<file path="src/rtl/radar_emu_pkg.sv">
// Shared types and defaults for the radar target emulator.
// Feature macro: TARGET_MOTION_EN (target closes on each echo).
package radar_emu_pkg;

  typedef enum logic [1:0] {
    EMU_IDLE = 2'b00,
    EMU_WAIT = 2'b01,
    EMU_ECHO = 2'b10
  } emu_state_t;

  localparam int METERS_PER_TICK_DEF = 150;
  localparam int RANGE_W = 14;
  localparam int ACC_W   = 15;

endpackage

</file>
<file path="src/rtl/rising_edge_detect.sv">
// One-register rising edge detector; pulse is combinational
// from the live input and the previous sample.
module rising_edge_detect (
  input  logic clk,
  input  logic rst,
  input  logic in,
  output logic pulse
);

  logic prev;

  always_ff @(posedge clk or negedge rst) begin
    if (!rst) prev <= 1'b0;
    else      prev <= in;
  end

  assign pulse = in & ~prev;

endmodule

</file>
<file path="src/rtl/radar_target_emulator.sv">
// Single radar target: answers trigger pings with a delayed echo.
// Feature macro: TARGET_MOTION_EN (range closes per echo).
module radar_target_emulator
  import radar_emu_pkg::*;
#(
  parameter int METERS_PER_TICK = METERS_PER_TICK_DEF,
  parameter int ECHO_WIDTH      = 3,
  parameter int MAX_RANGE       = 15000,
  parameter int CLOSING_STEP    = 300
) (
  input  logic        clk,
  input  logic        rst,
  input  logic        load_target,
  input  logic [13:0] target_distance,
  input  logic        target_present,
  input  logic        trigger_radar_transmitter,
  output logic        radar_echo,
  output logic        busy,
  output logic        missed_trigger,
  output logic [7:0]  echo_count,
  output logic [13:0] current_range
);

  localparam logic [ACC_W-1:0] STEP  = ACC_W'(METERS_PER_TICK);
  localparam logic [ACC_W-1:0] MAX_R = ACC_W'(MAX_RANGE);
  localparam logic [3:0]       WLAST = 4'(ECHO_WIDTH - 1);

  emu_state_t         state, state_nxt;
  logic [ACC_W-1:0]   acc, acc_nxt;
  logic [3:0]         wcnt, wcnt_nxt;
  logic [RANGE_W-1:0] range_nxt;
  logic [ACC_W-1:0]   range_ext;
  logic               ping, echo_done;

  rising_edge_detect u_ping (
    .clk   (clk),
    .rst   (rst),
    .in    (trigger_radar_transmitter),
    .pulse (ping)
  );

  assign range_ext = {1'b0, current_range};

  always_comb begin
    state_nxt = state;
    acc_nxt   = acc;
    wcnt_nxt  = wcnt;
    echo_done = 1'b0;
    case (state)
      EMU_IDLE:
        if (ping && target_present && range_ext <= MAX_R) begin
          state_nxt = EMU_WAIT;
          acc_nxt   = '0;
        end
      EMU_WAIT:
        if (acc >= range_ext) begin
          state_nxt = EMU_ECHO;
          wcnt_nxt  = '0;
        end else begin
          acc_nxt = acc + STEP;
        end
      EMU_ECHO:
        if (wcnt == WLAST) begin
          state_nxt = EMU_IDLE;
          echo_done = 1'b1;
        end else begin
          wcnt_nxt = wcnt + 4'd1;
        end
      default: state_nxt = EMU_IDLE;
    endcase
  end

`ifdef TARGET_MOTION_EN
  localparam logic [RANGE_W-1:0] CLOSE = RANGE_W'(CLOSING_STEP);

  // A load on the same edge as a motion step takes priority.
  always_comb begin
    range_nxt = current_range;
    if (load_target)
      range_nxt = target_distance;
    else if (echo_done)
      range_nxt = (current_range >= CLOSE) ? current_range - CLOSE : '0;
  end
`else
  always_comb begin
    range_nxt = current_range;
    if (load_target) range_nxt = target_distance;
  end
`endif

  always_ff @(posedge clk or negedge rst) begin
    if (!rst) begin
      state          <= EMU_IDLE;
      acc            <= '0;
      wcnt           <= '0;
      radar_echo     <= 1'b0;
      busy           <= 1'b0;
      missed_trigger <= 1'b0;
      echo_count     <= '0;
      current_range  <= '0;
    end else begin
      state          <= state_nxt;
      acc            <= acc_nxt;
      wcnt           <= wcnt_nxt;
      radar_echo     <= (state_nxt == EMU_ECHO);
      busy           <= (state_nxt != EMU_IDLE);
      missed_trigger <= ping && (state != EMU_IDLE);
      echo_count     <= echo_count + {7'd0, echo_done};
      current_range  <= range_nxt;
    end
  end

endmodule

</file>
<file path="config.mk">
export PLATFORM = ihp-sg13g2
export DESIGN_NAME = radar_target_emulator
export DESIGN_NICKNAME = d
export VERILOG_FILES = /design/src/rtl/radar_emu_pkg.sv /design/src/rtl/rising_edge_detect.sv /design/src/rtl/radar_target_emulator.sv
export SDC_FILE = /design/constraint.sdc
export NUM_CORES = 1
export LEC_CHECK = 0
export BUFFER_PORTS_ARGS = -buffer_cell sg13g2_buf_2
export CAP_MARGIN = 10
export CORE_AREA = 25 25 115 118
export CTS_CLUSTER_DIAMETER = 80
export DETAILED_ROUTE_END_ITERATION = 7
export DIE_AREA = 0 0 140 143
export GPL_ROUTABILITY_DRIVEN = 0
export PLACE_DENSITY = 0.83
export SYNTH_ARGS = -nofsm -noshare
export SYNTH_HDL_FRONTEND = slang
export SYNTH_SLANG_ARGS = --single-unit
</file>
<file path="constraint.sdc">
create_clock -name clk -period 1.6 [get_ports clk]
set_input_delay 0.16 -clock clk [delete_from_list [all_inputs] [get_ports clk]]
set_output_delay 0.16 -clock clk [all_outputs]
set_load 0.01 [all_outputs]
</file>
# [Yosys cells after proc, flatten, opt, wreduce, memory -nomap -nowiden]
# Cells that the tools add are included.
[word_totals] input_bits=19 register_bits=47 elab_cells=46
[op_classes] magnitude_cmp=2 muxes=12 n_addsub=3 n_bitwise=2 n_eq_ne=8 reduce_logical=10
[op_table] op="$mux W15" count=2
[op_table] op="$pmux W15 S2" count=1
[op_table] op="$add A15 B8 Y15 const B" count=1
[op_table] op="$ge A15 B14 Y1" count=1
[op_table] op="$le A14 B14 Y1 const B" count=1
[op_table] op="$add A8 B1 Y8" count=1
[op_table] op="$mux W4" count=2
[op_table] op="$ne A2 B2 Y1 const B" count=4
[op_table] op="$pmux W4 S2" count=1
[op_table] op="$reduce_bool A2 Y1" count=4
[op_table] op="$mux W2" count=3
[op_table] op="$pmux W2 S3" count=1
[op_table] op="$reduce_and A3 Y1" count=2
[op_table] op="$add A4 B1 Y4 const B" count=1
[op_table] op="$eq A2 B2 Y1 const B" count=2
[op_table] op="$eq A4 B2 Y1 const B" count=1
[op_table] op="$logic_and A1 B1 Y1" count=3
[op_table] op="$eq A2 B1 Y1 const B" count=1
[op_table] op="$logic_not A2 Y1" count=1
[op_table] op="$mux W1" count=2
[op_table] op="$and A1 B1 Y1" count=1
[op_table] op="$not A1 Y1" count=1

# [Depth between registers and ports, before layout]
# Gate-level depths: netlist of run 1.
[logic_depth] depth_word=7 mapped_depth=9

# [Modules after synthesis]
# From an unflattened synthesis of run 1, not the netlist that was laid out.
[hier_totals] cells_unflattened=241 hier_area_um2=4212.8
[by_module_without_submodules] module="radar_target_emulator" seq_area_each_um2=2155.5 cells_each=239 instances=1 area_each_um2=4151.2
[by_module_without_submodules] module="rising_edge_detect" seq_area_each_um2=49.0 cells_each=2 instances=1 area_each_um2=61.7

# [Worst setup path before layout of run 1]
# Ideal clock, no wire load.
[synth_path] kind="register -> register" start="register current_range[5]" end="register acc[12]" path_buffers=1 setup_slack_ps=306 t_required_ps=1483 path_stages_with_launch=9 t_arrival_ps=1177 setup_ps=117 path_cell_list="dfrbpq_1 nor2b_2 nor4_2 a221oi_1 or4_1 a21o_1 buf_4 a21oi_2 a21o_1"
[synth_between] elab_chain_len=4 word_cells_on_any_way=6 classes_between="order compare (2); eq/ne (2); reduce/logical (2)"
[synth_rtl] item="start: declaration" line="radar_target_emulator.sv:21" rtl="output logic [13:0] current_range"
[synth_rtl] item="start signal: assignment" line="radar_target_emulator.sv:109" rtl="current_range <= range_nxt;"
[synth_rtl] item="$le A14 B14 Y1" line="radar_target_emulator.sv:51" rtl="if (ping && target_present && range_ext <= MAX_R) begin"
[synth_rtl] item="$logic_and A1 B1 Y1" line="radar_target_emulator.sv:51"
[synth_rtl] item="$ne A2 B2 Y1 (no source line)"
[synth_rtl] item="$reduce_and A3 Y1 (no source line) *"
[synth_rtl] item="end signal: assignment" line="radar_target_emulator.sv:103" rtl="acc <= acc_nxt;"
[synth_rtl] item="end: declaration" line="radar_target_emulator.sv:29" rtl="logic [ACC_W-1:0] acc, acc_nxt;"
# Every way passes the cells marked *; elsewhere a longest branch is shown, timed or not.
# A chain may end at the register's enable or synchronous reset.

# [Worst setup path after layout of run 1]
[layout_path] start="register acc[5]" end="register acc[9]"
[layout_between] elab_chain_len=3 word_cells_on_any_way=6 classes_between="add/sub (1); order compare (1); eq/ne (1); mux (2); reduce/logical (1)"
[layout_rtl] item="$add A15 B8 Y15 / $ge A15 B14 Y1 (equally long branches)" line="radar_target_emulator.sv:60, radar_target_emulator.sv:56"
[layout_rtl] item="$mux W15 / $ne A2 B2 Y1 (equally long branches)"
[layout_rtl] item="$pmux W15 S2 / $reduce_and A3 Y1 (equally long branches)"
# Parallel ways exist; a longest one is shown, timed or not. The select of a mux whose other input is x is not followed.

==> reports/metrics.yaml, run 1 <==
synth_nets: 276
slew_viol_final: 0
insertion_delay_ns: 0.24
tns_ns: 0
crit_start: "acc[5]"
cts-root-buf: "buf_4"
worst-setup-path-type: "reg -> reg"
slew-limit-headroom_pct: 90.5
finalHoldViolCount: 0
routed_via_density: 6.16
rsz0062_at_grt: "false"
coreArea_sq_um: 8100
end_kind: "flop"
synthCells: 257
final_cell_mix: "46 x buf_2, 45 x dfrbpq_1, 25 x nand2_1"
worstMarginPinSlew_ns: 0.237
syn_avg_cell_area_sq_um: 17.2
cp_data_required_time_ns: 1.69
ioPinCount: 44
avgRoutedWirePerCell_microns: 24.9
die_area_sq_um: 20000
power_density_nw_per_um2: 670
wl_mm: 8.09
htree_num_levels: 3
worstHoldStart: "target_distance[8]"
setup_viol: 0
start_kind: "flop"
fin_skew_ns: 0.00650
clkTransAtPathRegs_ns: 0.05
worstPathArrival_ns: 1.60
synth-seq-cells: 45
drt_first_pass_iters: 4
drt_iter0_drc: 191
gr-total-overflow: 0
clock.fmax_ghz: 0.665
drv_fanout: 0
grt_pass1_wl_mm: 12.9
final_common_cell: "buf_2"
final_cells: 325
p_leak_uw: 0.219
drc_errors: 0
track_usage_pct: 5.83
irDropWorstVdd_uv: 8400
numCtsBuffers: 9
critPathMaxFanout: 8
cts_tree: "done"
clk_path_buf_depth: 2
num_rows: 24
antenna_found_initial: 0
ant_nets: 0
drive_gt1_share_pct: 20.3
worstReg2RegStart: "acc[5]"
nWellTaps: 0
hp-class: "in -> reg"
dp.cells: 309
port_buffers: 43
synth.distinct_cells: 35
post-route-period-util_pct: 94.0
outcome: "complete, no violations"
cap_violations: 0
die_x_microns: 140
dp_hpwl_mm: 6.29
netlist_area_sq_um: 4430
start_util_pct: 54.6
diodes: 0
vias: 2001
fin_nets: 343
cts_num_sinks: 45
period_needed_ns: 1.50
die_h_microns: 143
grt_max_degree: 9
area_growth_pct: 14.4
first_global_vias: 2055
seq_area_frac_synth_pct: 49.8
ys.warnings.count: 1
[Yosys cell counts (all sizes together)]
cell type,n,area share [%]
nand4,10,2.5
or4,7,2.3
nor4,3,1.2
a21oi,9,2.1
a22oi,4,0.98
and2,1,0.21
nor3,3,0.62
buf,8,1.5
or2,4,0.90
nand3,16,3.3
nand3b,1,0.29
or3,2,0.57
nand2,25,4.1
nor2b,13,2.8
xor2,7,2.3
nor2,16,2.7
mux2,14,5.8
and4,1,0.33
inv,11,1.5
o21ai,19,3.9
a221oi,4,1.3
xnor2,8,2.6
dfrbpq,45,50
nand2b,13,2.7
and3,2,0.57
a21o,11,3.2
[worst paths after layout]
check                                        end  slack [ns]  cells after the start
min in group asynchronous       current_range[4]        0.15                      1
worst max register to register            acc[9]         0.1                      9
worst min-delay path            current_range[8]        0.08                      3
worst max-delay path                      acc[9]         0.1                      9
worst min register to register     echo_count[7]        0.29                      1
max in group asynchronous          echo_count[0]        0.91                      3
[per-stage QoR]
stage	power (uW)	setup WS [ns]	util [%]	hold WS (ns)	area, sq um
2_1_floorplan	2620	0.306	-	0.192	4430
3_3_place_gp	2890	0.153	60.2	0.256	4880
3_5_place_dp	2920	0.0864	60.2	0.259	4880
4_1_cts	3380	0.0662	62.0	0.00345	5020
5_1_grt	3580	0.00124	62.5	0.0577	5060
6_report	3390	0.0959	62.5	0.0818	5060
[state kept, by name, summed over array words and instances (netlist names)]
name,count
busy,1
acc,14
echo_count,8
u_ping.prev,1
wcnt,4
current_range,14
state,1
missed_trigger,1
radar_echo,1
[cells by family (layout without fill, tap and decap cells)]
kind of cell,count (synthesis),after routing,share of synthesized area [%]
buf+inv,19,87,2.99
mux,14,14,5.78
simple gates,117,117,25.1
compound gates,47,47,11.4
xor+xnor,15,15,4.92
flops,45,45,49.8
[metal layers]
layer	global-route usage (%)	vias up	wire [microns]
Metal1	-	1074	-
Metal2	14.9	863	4120
Metal3	9.01	64	3580
Metal4	0.190	0	391
Metal5	0	-	0
[area by class of cell]
type	instances	area, sq um
sequential	45	2200
inverter	11	65.3
timing repair buffer	64	557
multi-input combinational	193	2090
clock buffer	9	131
fill	406	3040
clock inverter	3	16.3
[power by group]
part           total, uW  internal (uW)  switching, uW
registers           2040           1850            195
logic                892            409            483
clock network        457            212            245
[critical path: stages, from the launching register on]
cell and delay [ns]:
dfrbpq_1 0.26, nor2b_2 0.07, nor4_2 0.15, a221oi_1 0.10, or4_1 0.19, a21o_1 0.18
a21oi_2 0.14, buf_2 0.12, inv_4 0.04, a22oi_1 0.11
[repair_timing]
item	4_1_cts	5_1_grt
gates resized for setup	0	0
endpoints found under the setup margin	0	4
hold buffers	0	1
setup buffers	0	3
hold endpoints to repair	0	1
Power figures use the tool's default switching activity.
==> inputs of run 2 (changes only) <==
--- a/config.mk
+++ b/config.mk
@@ -5,14 +5,15 @@
 export SDC_FILE = /design/constraint.sdc
 export NUM_CORES = 1
 export LEC_CHECK = 0
+export ABC_AREA = 1
 export BUFFER_PORTS_ARGS = -buffer_cell sg13g2_buf_2
 export CAP_MARGIN = 10
-export CORE_AREA = 25 25 115 118
+export CORE_AREA = 25 25 111 114
 export CTS_CLUSTER_DIAMETER = 80
 export DETAILED_ROUTE_END_ITERATION = 7
-export DIE_AREA = 0 0 140 143
+export DIE_AREA = 0 0 136 139
 export GPL_ROUTABILITY_DRIVEN = 0
-export PLACE_DENSITY = 0.83
+export PLACE_DENSITY = 0.87
 export SYNTH_ARGS = -nofsm -noshare
 export SYNTH_HDL_FRONTEND = slang
 export SYNTH_SLANG_ARGS = --single-unit
==> constraint.sdc (replaced) <==
create_clock -name clk -period 1.8 [get_ports clk]
set_input_delay 0.18 -clock clk [delete_from_list [all_inputs] [get_ports clk]]
set_output_delay 0.18 -clock clk [all_outputs]
set_load 0.01 [all_outputs]
==> run 2 against run 1 <==
Utilization up 2.8 points. Total power shrank 17%. Combinational power shrank 28%. Cell count up 9.2%. Global-route usage shrank 0.12 points. Synthesized cell count is 13% higher.
==> reports/metrics.yaml, run 2 <==
outcome: "complete, no violations"
fin_util_pct: 65.3  # +2.8 points
cap_violations: 0  # unchanged
netlist_area_sq_um: 4260  # -3.8%
ctsHoldBuffers: 0  # unchanged
avgRoutedWirePerCell_microns: 21.5  # -14%
power_uw: 2800  # -17%
cts_num_sinks: 45  # unchanged
reg.largest.list: "acc x14, current_range x14, echo_count x8"
post-route-period-util_pct: 80.5  # -14 points
post-synth-top-count-cell: "nand2_1"
critPathMaxFanout: 8  # unchanged
synthTopCellsByCount: "77 x nand2_1, 45 x dfrbpq_1, 34 x inv_1"
clock.fmax_ghz: 0.690  # +3.8%
placed_area_sq_um: 4700  # -3.6%
area_growth_pct: 13.9
insertion_delay_ns: 0.23  # about the same
hold-worst-slack_ns: 0.0476  # -0.0342 ns
slew_viol_final: 0  # unchanged
synth-seq-cells: 45  # unchanged
rsz0062_at_grt: "false"
setup_viol: 0  # unchanged
fin_nets: 373  # +8.7%
first_global_vias: 1966  # -4.3%
syn_avg_cell_area_sq_um: 14.6  # -15%
die_h_microns: 139  # -2.8%
routed_via_density: 5.58  # -9.3%
drc_errors: 0  # unchanged
coreArea_sq_um: 7430  # -8.3%
worst-setup-path-type: "reg -> reg"
die_x_microns: 136  # -2.9%
final_cell_mix: "77 x nand2_1, 45 x dfrbpq_1, 43 x buf_2"
die_area_sq_um: 18900  # -5.6%
synth_ff_type: "dfrbpq_1"
synthCells: 291  # +13%
finalHoldViolCount: 0  # unchanged
ys.warnings.count: 1  # unchanged
drt_first_pass_iters: 4  # unchanged
start_util_pct: 57.3  # +2.7 points
cts_setup_buffers: 0  # unchanged
htree_num_levels: 3  # unchanged
cp_data_required_time_ns: 1.91  # +0.22 ns
clkTransAtPathRegs_ns: 0.05  # about the same
slew-limit-headroom_pct: 91.0  # +0.50 points
cts_resized: 0  # unchanged
drive_gt1_share_pct: 20.0  # -0.31 points
end_kind: "flop"
cts-root-buf: "buf_4"
port_buffers: 43  # unchanged
antenna_found_initial: 0  # unchanged
clk_path_buf_depth: 2  # unchanged
seq_area_frac_synth_pct: 51.8  # +2.0 points
track_usage_pct: 5.71  # -0.12 points
nWellTaps: 0  # unchanged
wl_mm: 7.64  # -5.6%
final_common_cell: "nand2_1"
vias: 1982  # -0.95%
num_rows: 23  # -4.2%
multi_input_area_sq_um: 1760  # -16%
irDropWorstVdd_uv: 4260  # -49%
grt_pass1_wl_mm: 12.1  # -5.9%
final_area_sq_um: 4850  # -4.2%
synth-simple-area-share_pct: 30.8  # +5.8 points
synth_comb_area_leader: "simple AND/OR/NAND/NOR gates"
fin_skew_ns: 0.00599  # -0.000518 ns
tns_ns: 0  # unchanged
numCtsBuffers: 9  # unchanged
period_needed_ns: 1.45  # -0.0552 ns
ant_nets: 0  # unchanged
synth_top_area_share_pct: 51.8  # +2.0 points
synth_xor_area_share_pct: 2.73  # -2.2 points
synthMuxAreaShare_pct: 0  # -5.8 points
grt_max_degree: 9  # unchanged
diodes: 0  # unchanged
worstPathArrival_ns: 1.56  # -0.04 ns
power_density_nw_per_um2: 578  # -14%
p_leak_uw: 0.185  # -16%
dp_hpwl_mm: 6.09  # -3.2%
start_kind: "flop"
synth.distinct_cells: 26  # -26%
gr-total-overflow: 0  # unchanged
worstMarginPinSlew_ns: 0.225  # -0.0126 ns
drt_iter0_drc: 108  # -43%
synth_area_leaders: "dfrbpq_1 52%, nand2_1 13%, nand3_1 6.0%"
rrSetupSlack_ns: 0.35  # +0.26 ns
fillers: 382  # -5.9%
synth_top_area_cell: "dfrbpq_1"
synth_nets: 310  # +12%
cts_tree: "done"
ioPinCount: 44  # unchanged
register_area_sq_um: 2200  # unchanged
synth_compound_area_share_pct: 7.84  # -3.6 points
hp-class: "in -> reg"
drv_fanout: 0  # unchanged
## run 2: path summary, 6_finish.rpt
kind,start,end,cells after the start
setup / recovery,current_range[10],acc[12],13
hold / removal,trigger_radar_transmitter,u_ping.prev,1
setup reg to reg,current_range[10],acc[12],13
hold reg to reg,u_ping.prev,missed_trigger,1
max in group asynchronous,rst,current_range[13],3
min in group asynchronous,rst,current_range[7],1
## run 2: report_power, final
group,switching (uW),internal (uW),total [uW]
clock,220,189,409
combinational,390,253,643
sequential,130,1620,1750
total,740,2060,2800
## run 2: final cells by class
type | count | area share, %
Timing Repair Buffer | 59 | 10.4
Inverter | 39 | 4.72
Sequential cell | 45 | 45.5
Clock inverter | 3 | 0.337
Clock buffer | 9 | 2.69
Multi-Input combinational cell | 200 | 36.3
## run 2: routing by layer
layer / vias to the layer above / global-route usage, % / routed length (microns)
Metal5: - / 0 / 0
Metal4: 0 / 0.0955 / 184
Metal3: 37 / 8.25 / 3040
Metal2: 851 / 15.2 / 4420
Metal1: 1094 / - / -
## run 2: cell families (layout without fill, tap and decap cells)
logic type / count (synthesis) / in the layout
buffers and inverters: 46 / 110
DFF: 45 / 45
xor gates and xnor gates: 8 / 8
AOI/OAI and AO/OA: 35 / 35
and+or+nand+nor: 157 / 157
## run 2: critical path, cell delays in order, from the launching register on
cell	delay [ns]
dfrbpq_1	0.23
inv_4	0.05
nand2_1	0.05
o21ai_1	0.05
nor2_1	0.09
and3_1	0.14
nand2_1	0.06
nand2_1	0.04
nand2_1	0.07
nand3_1	0.07
buf_1	0.16
buf_1	0.18
nand3_1	0.10
nand2_1	0.05
## run 2: through the flow
| stage | setup slack [ns] | instances |
|---|---|---|
| 3_3_place_gp | 0.417 | 343 |
| 3_5_place_dp | 0.378 | 343 |
| 4_1_cts | 0.366 | 355 |
| 6_report | 0.351 | 355 |
| 2_1_floorplan | 0.594 | 291 |
| 5_1_grt | 0.195 | 355 |
==> inputs of run 3 (changes only) <==
--- a/config.mk
+++ b/config.mk
@@ -8,12 +8,12 @@
 export ABC_AREA = 1
 export BUFFER_PORTS_ARGS = -buffer_cell sg13g2_buf_2
 export CAP_MARGIN = 10
-export CORE_AREA = 25 25 111 114
+export CORE_AREA = 25 25 114 117
 export CTS_CLUSTER_DIAMETER = 80
 export DETAILED_ROUTE_END_ITERATION = 7
-export DIE_AREA = 0 0 136 139
+export DIE_AREA = 0 0 139 142
 export GPL_ROUTABILITY_DRIVEN = 0
-export PLACE_DENSITY = 0.87
+export PLACE_DENSITY = 0.82
 export SYNTH_ARGS = -nofsm -noshare
 export SYNTH_HDL_FRONTEND = slang
 export SYNTH_SLANG_ARGS = --single-unit
==> constraint.sdc (replaced) <==
create_clock -name clk -period 1.5 [get_ports clk]
set_input_delay 0.15 -clock clk [delete_from_list [all_inputs] [get_ports clk]]
set_output_delay 0.15 -clock clk [all_outputs]
set_load 0.01 [all_outputs]
==> run 3 against run 2 <==
First-iteration DRC count grew 46%. Combinational power rose by 23%. Clock-buffer cell count unchanged. Clock skew is 0.0015 ns higher. Register-to-register slack lost 0.19 ns. Largest power group unchanged. Sequential power is 20% higher. Clock power grew 20%. Worst setup slack worse by 0.19 ns. Cell count grew 0.85%. Highest routed layer unchanged. Sequential share of layout area shrank 0.43 points. Critical path type unchanged. Total power grew 21%. Critical endpoint is now echo_count[7].
==> reports/metrics.yaml, run 3 (synthesis gave the netlist of run 2 again) <==
num_rows: 23  # unchanged
drt_iter0_drc: 158  # +46%
drc_errors: 0  # unchanged
hp-class: "in -> reg"
antenna_found_initial: 0  # unchanged
die_h_microns: 142  # +2.2%
setup_viol: 0  # unchanged
start_kind: "flop"
avgRoutedWirePerCell_microns: 21.7  # +1.1%
drive_gt1_share_pct: 21.8  # +1.8 points
power_density_nw_per_um2: 691  # +19%
cts_num_sinks: 45  # unchanged
clkTransAtPathRegs_ns: 0.05  # about the same
clock.fmax_ghz: 0.747  # +8.2%
drt_first_pass_iters: 4  # unchanged
wl_mm: 7.78  # +1.9%
fin_nets: 376  # +0.80%
worstPathArrival_ns: 1.45  # -0.11 ns
reg.largest.list: "acc x14, current_range x14, echo_count x8"
port_buffers: 43  # unchanged
die_area_sq_um: 19700  # +4.4%
p_leak_uw: 0.197  # +6.5%
finalHoldViolCount: 0  # unchanged
period_needed_ns: 1.34  # -0.110 ns
cap_violations: 0  # unchanged
fin_skew_ns: 0.00752  # +0.00153 ns
clk_path_buf_depth: 2  # unchanged
fillers: 419  # +9.7%
drv_fanout: 0  # unchanged
critPathMaxFanout: 5  # -3
outcome: "complete, no violations"
numCtsBuffers: 9  # unchanged
track_usage_pct: 5.83  # +0.13 points
tns_ns: 0  # unchanged
routed_via_density: 5.77  # +3.4%
slew-limit-headroom_pct: 90.7  # -0.38 points
hold-worst-slack_ns: 0.0777  # +0.0300 ns
gr-total-overflow: 0  # unchanged
register_area_sq_um: 2210  # +0.16%
nWellTaps: 0  # unchanged
worstMarginPinSlew_ns: 0.234  # +0.00941 ns
vias: 2067  # +4.3%
grt_max_degree: 9  # unchanged
cts_tree: "done"
coreArea_sq_um: 7680  # +3.4%
final_cell_mix: "77 x nand2_1, 46 x buf_2, 43 x dfrbpq_1"
ioPinCount: 44  # unchanged
htree_num_levels: 3  # unchanged
cp_data_required_time_ns: 1.61  # -0.30 ns
final_common_cell: "nand2_1"
die_x_microns: 139  # +2.2%
power_uw: 3390  # +21%
fin_util_pct: 63.8  # -1.4 points
first_global_vias: 2120  # +7.8%
start_util_pct: 55.4  # -1.9 points
grt_pass1_wl_mm: 13.0  # +7.7%
insertion_delay_ns: 0.23  # about the same
diodes: 0  # unchanged
worst-setup-path-type: "reg -> reg"
end_kind: "flop"
irDropWorstVdd_uv: 7210  # +69%
post-route-period-util_pct: 89.3  # +8.8 points
ant_nets: 0  # unchanged
dp_hpwl_mm: 6.19  # +1.7%
area_growth_pct: 15.2
rsz0062_at_grt: "false"
multi_input_area_sq_um: 1760  # unchanged
cts-root-buf: "buf_4"
slew_viol_final: 0  # unchanged
## run 3: cell count changes in the layout (fill, tap and decap cells not counted), sizes merged
cell         change
buf              +2
dlygate4sd3      +1
## run 3: worst paths after layout
path / from / endpoint / slack (ns) / cells after the start
hold / removal: target_distance[11] / current_range[11] / 0.08 / 3
setup / recovery: radar_echo / echo_count[7] / 0.16 / 11
setup reg to reg: radar_echo / echo_count[7] / 0.16 / 11
hold reg to reg: u_ping.prev / missed_trigger / 0.26 / 1
min in group asynchronous: rst / current_range[10] / 0.15 / 1
max in group asynchronous: rst / echo_count[0] / 0.86 / 3
## run 3: what timing repair did
action / CTS / global route
resized for setup: 0 / 2
endpoints found under the hold margin: 0 / 1
setup buffers: 0 / 1
hold buffers: 0 / 1
endpoints found under the setup margin: 0 / 3
## run 3: where the power goes
| part | internal, uW | switching, uW |
|---|---|---|
| clock network | 227 | 265 |
| registers | 1950 | 155 |
| logic | 317 | 472 |
## run 3: cell type report
class / count / share of cell area (%)
Multi-Input combinational cell: 200 / 35.9
Timing Repair Buffer: 62 / 11.4
Sequential cell: 45 / 45.0
Clock buffer: 9 / 2.66
Inverter: 39 / 4.66
Clock inverter: 3 / 0.333
## run 3: stage by stage
step / cell area (sq um) / std cells / worst slack (ns)
after floorplan: 4260 / 291 / 0.294
after global placement: 4720 / 344 / 0.119
after detailed placement: 4720 / 344 / 0.109
after CTS: 4870 / 356 / 0.0841
after global routing: 4900 / 358 / 0.0113
final: 4900 / 358 / 0.161
## run 3: per-layer routing
layer / up-vias / wire length (microns) / GRT usage [%]
Metal2: 927 / 4410 / 15.4
Metal1: 1110 / - / -
Metal5: - / 0 / 0
Metal4: 0 / 123 / 0
Metal3: 30 / 3250 / 8.75
## run 3: worst max-delay path: stages (launching register included)
cell and delay (ns):
dfrbpq_1 0.22, inv_1 0.05, nor2_1 0.17, nor2b_2 0.19, nand2_2 0.07, nor2b_2 0.08
nand2_2 0.07, nor2b_2 0.08, nand2_2 0.07, nor2b_2 0.07, nand2_1 0.06, xnor2_1 0.10
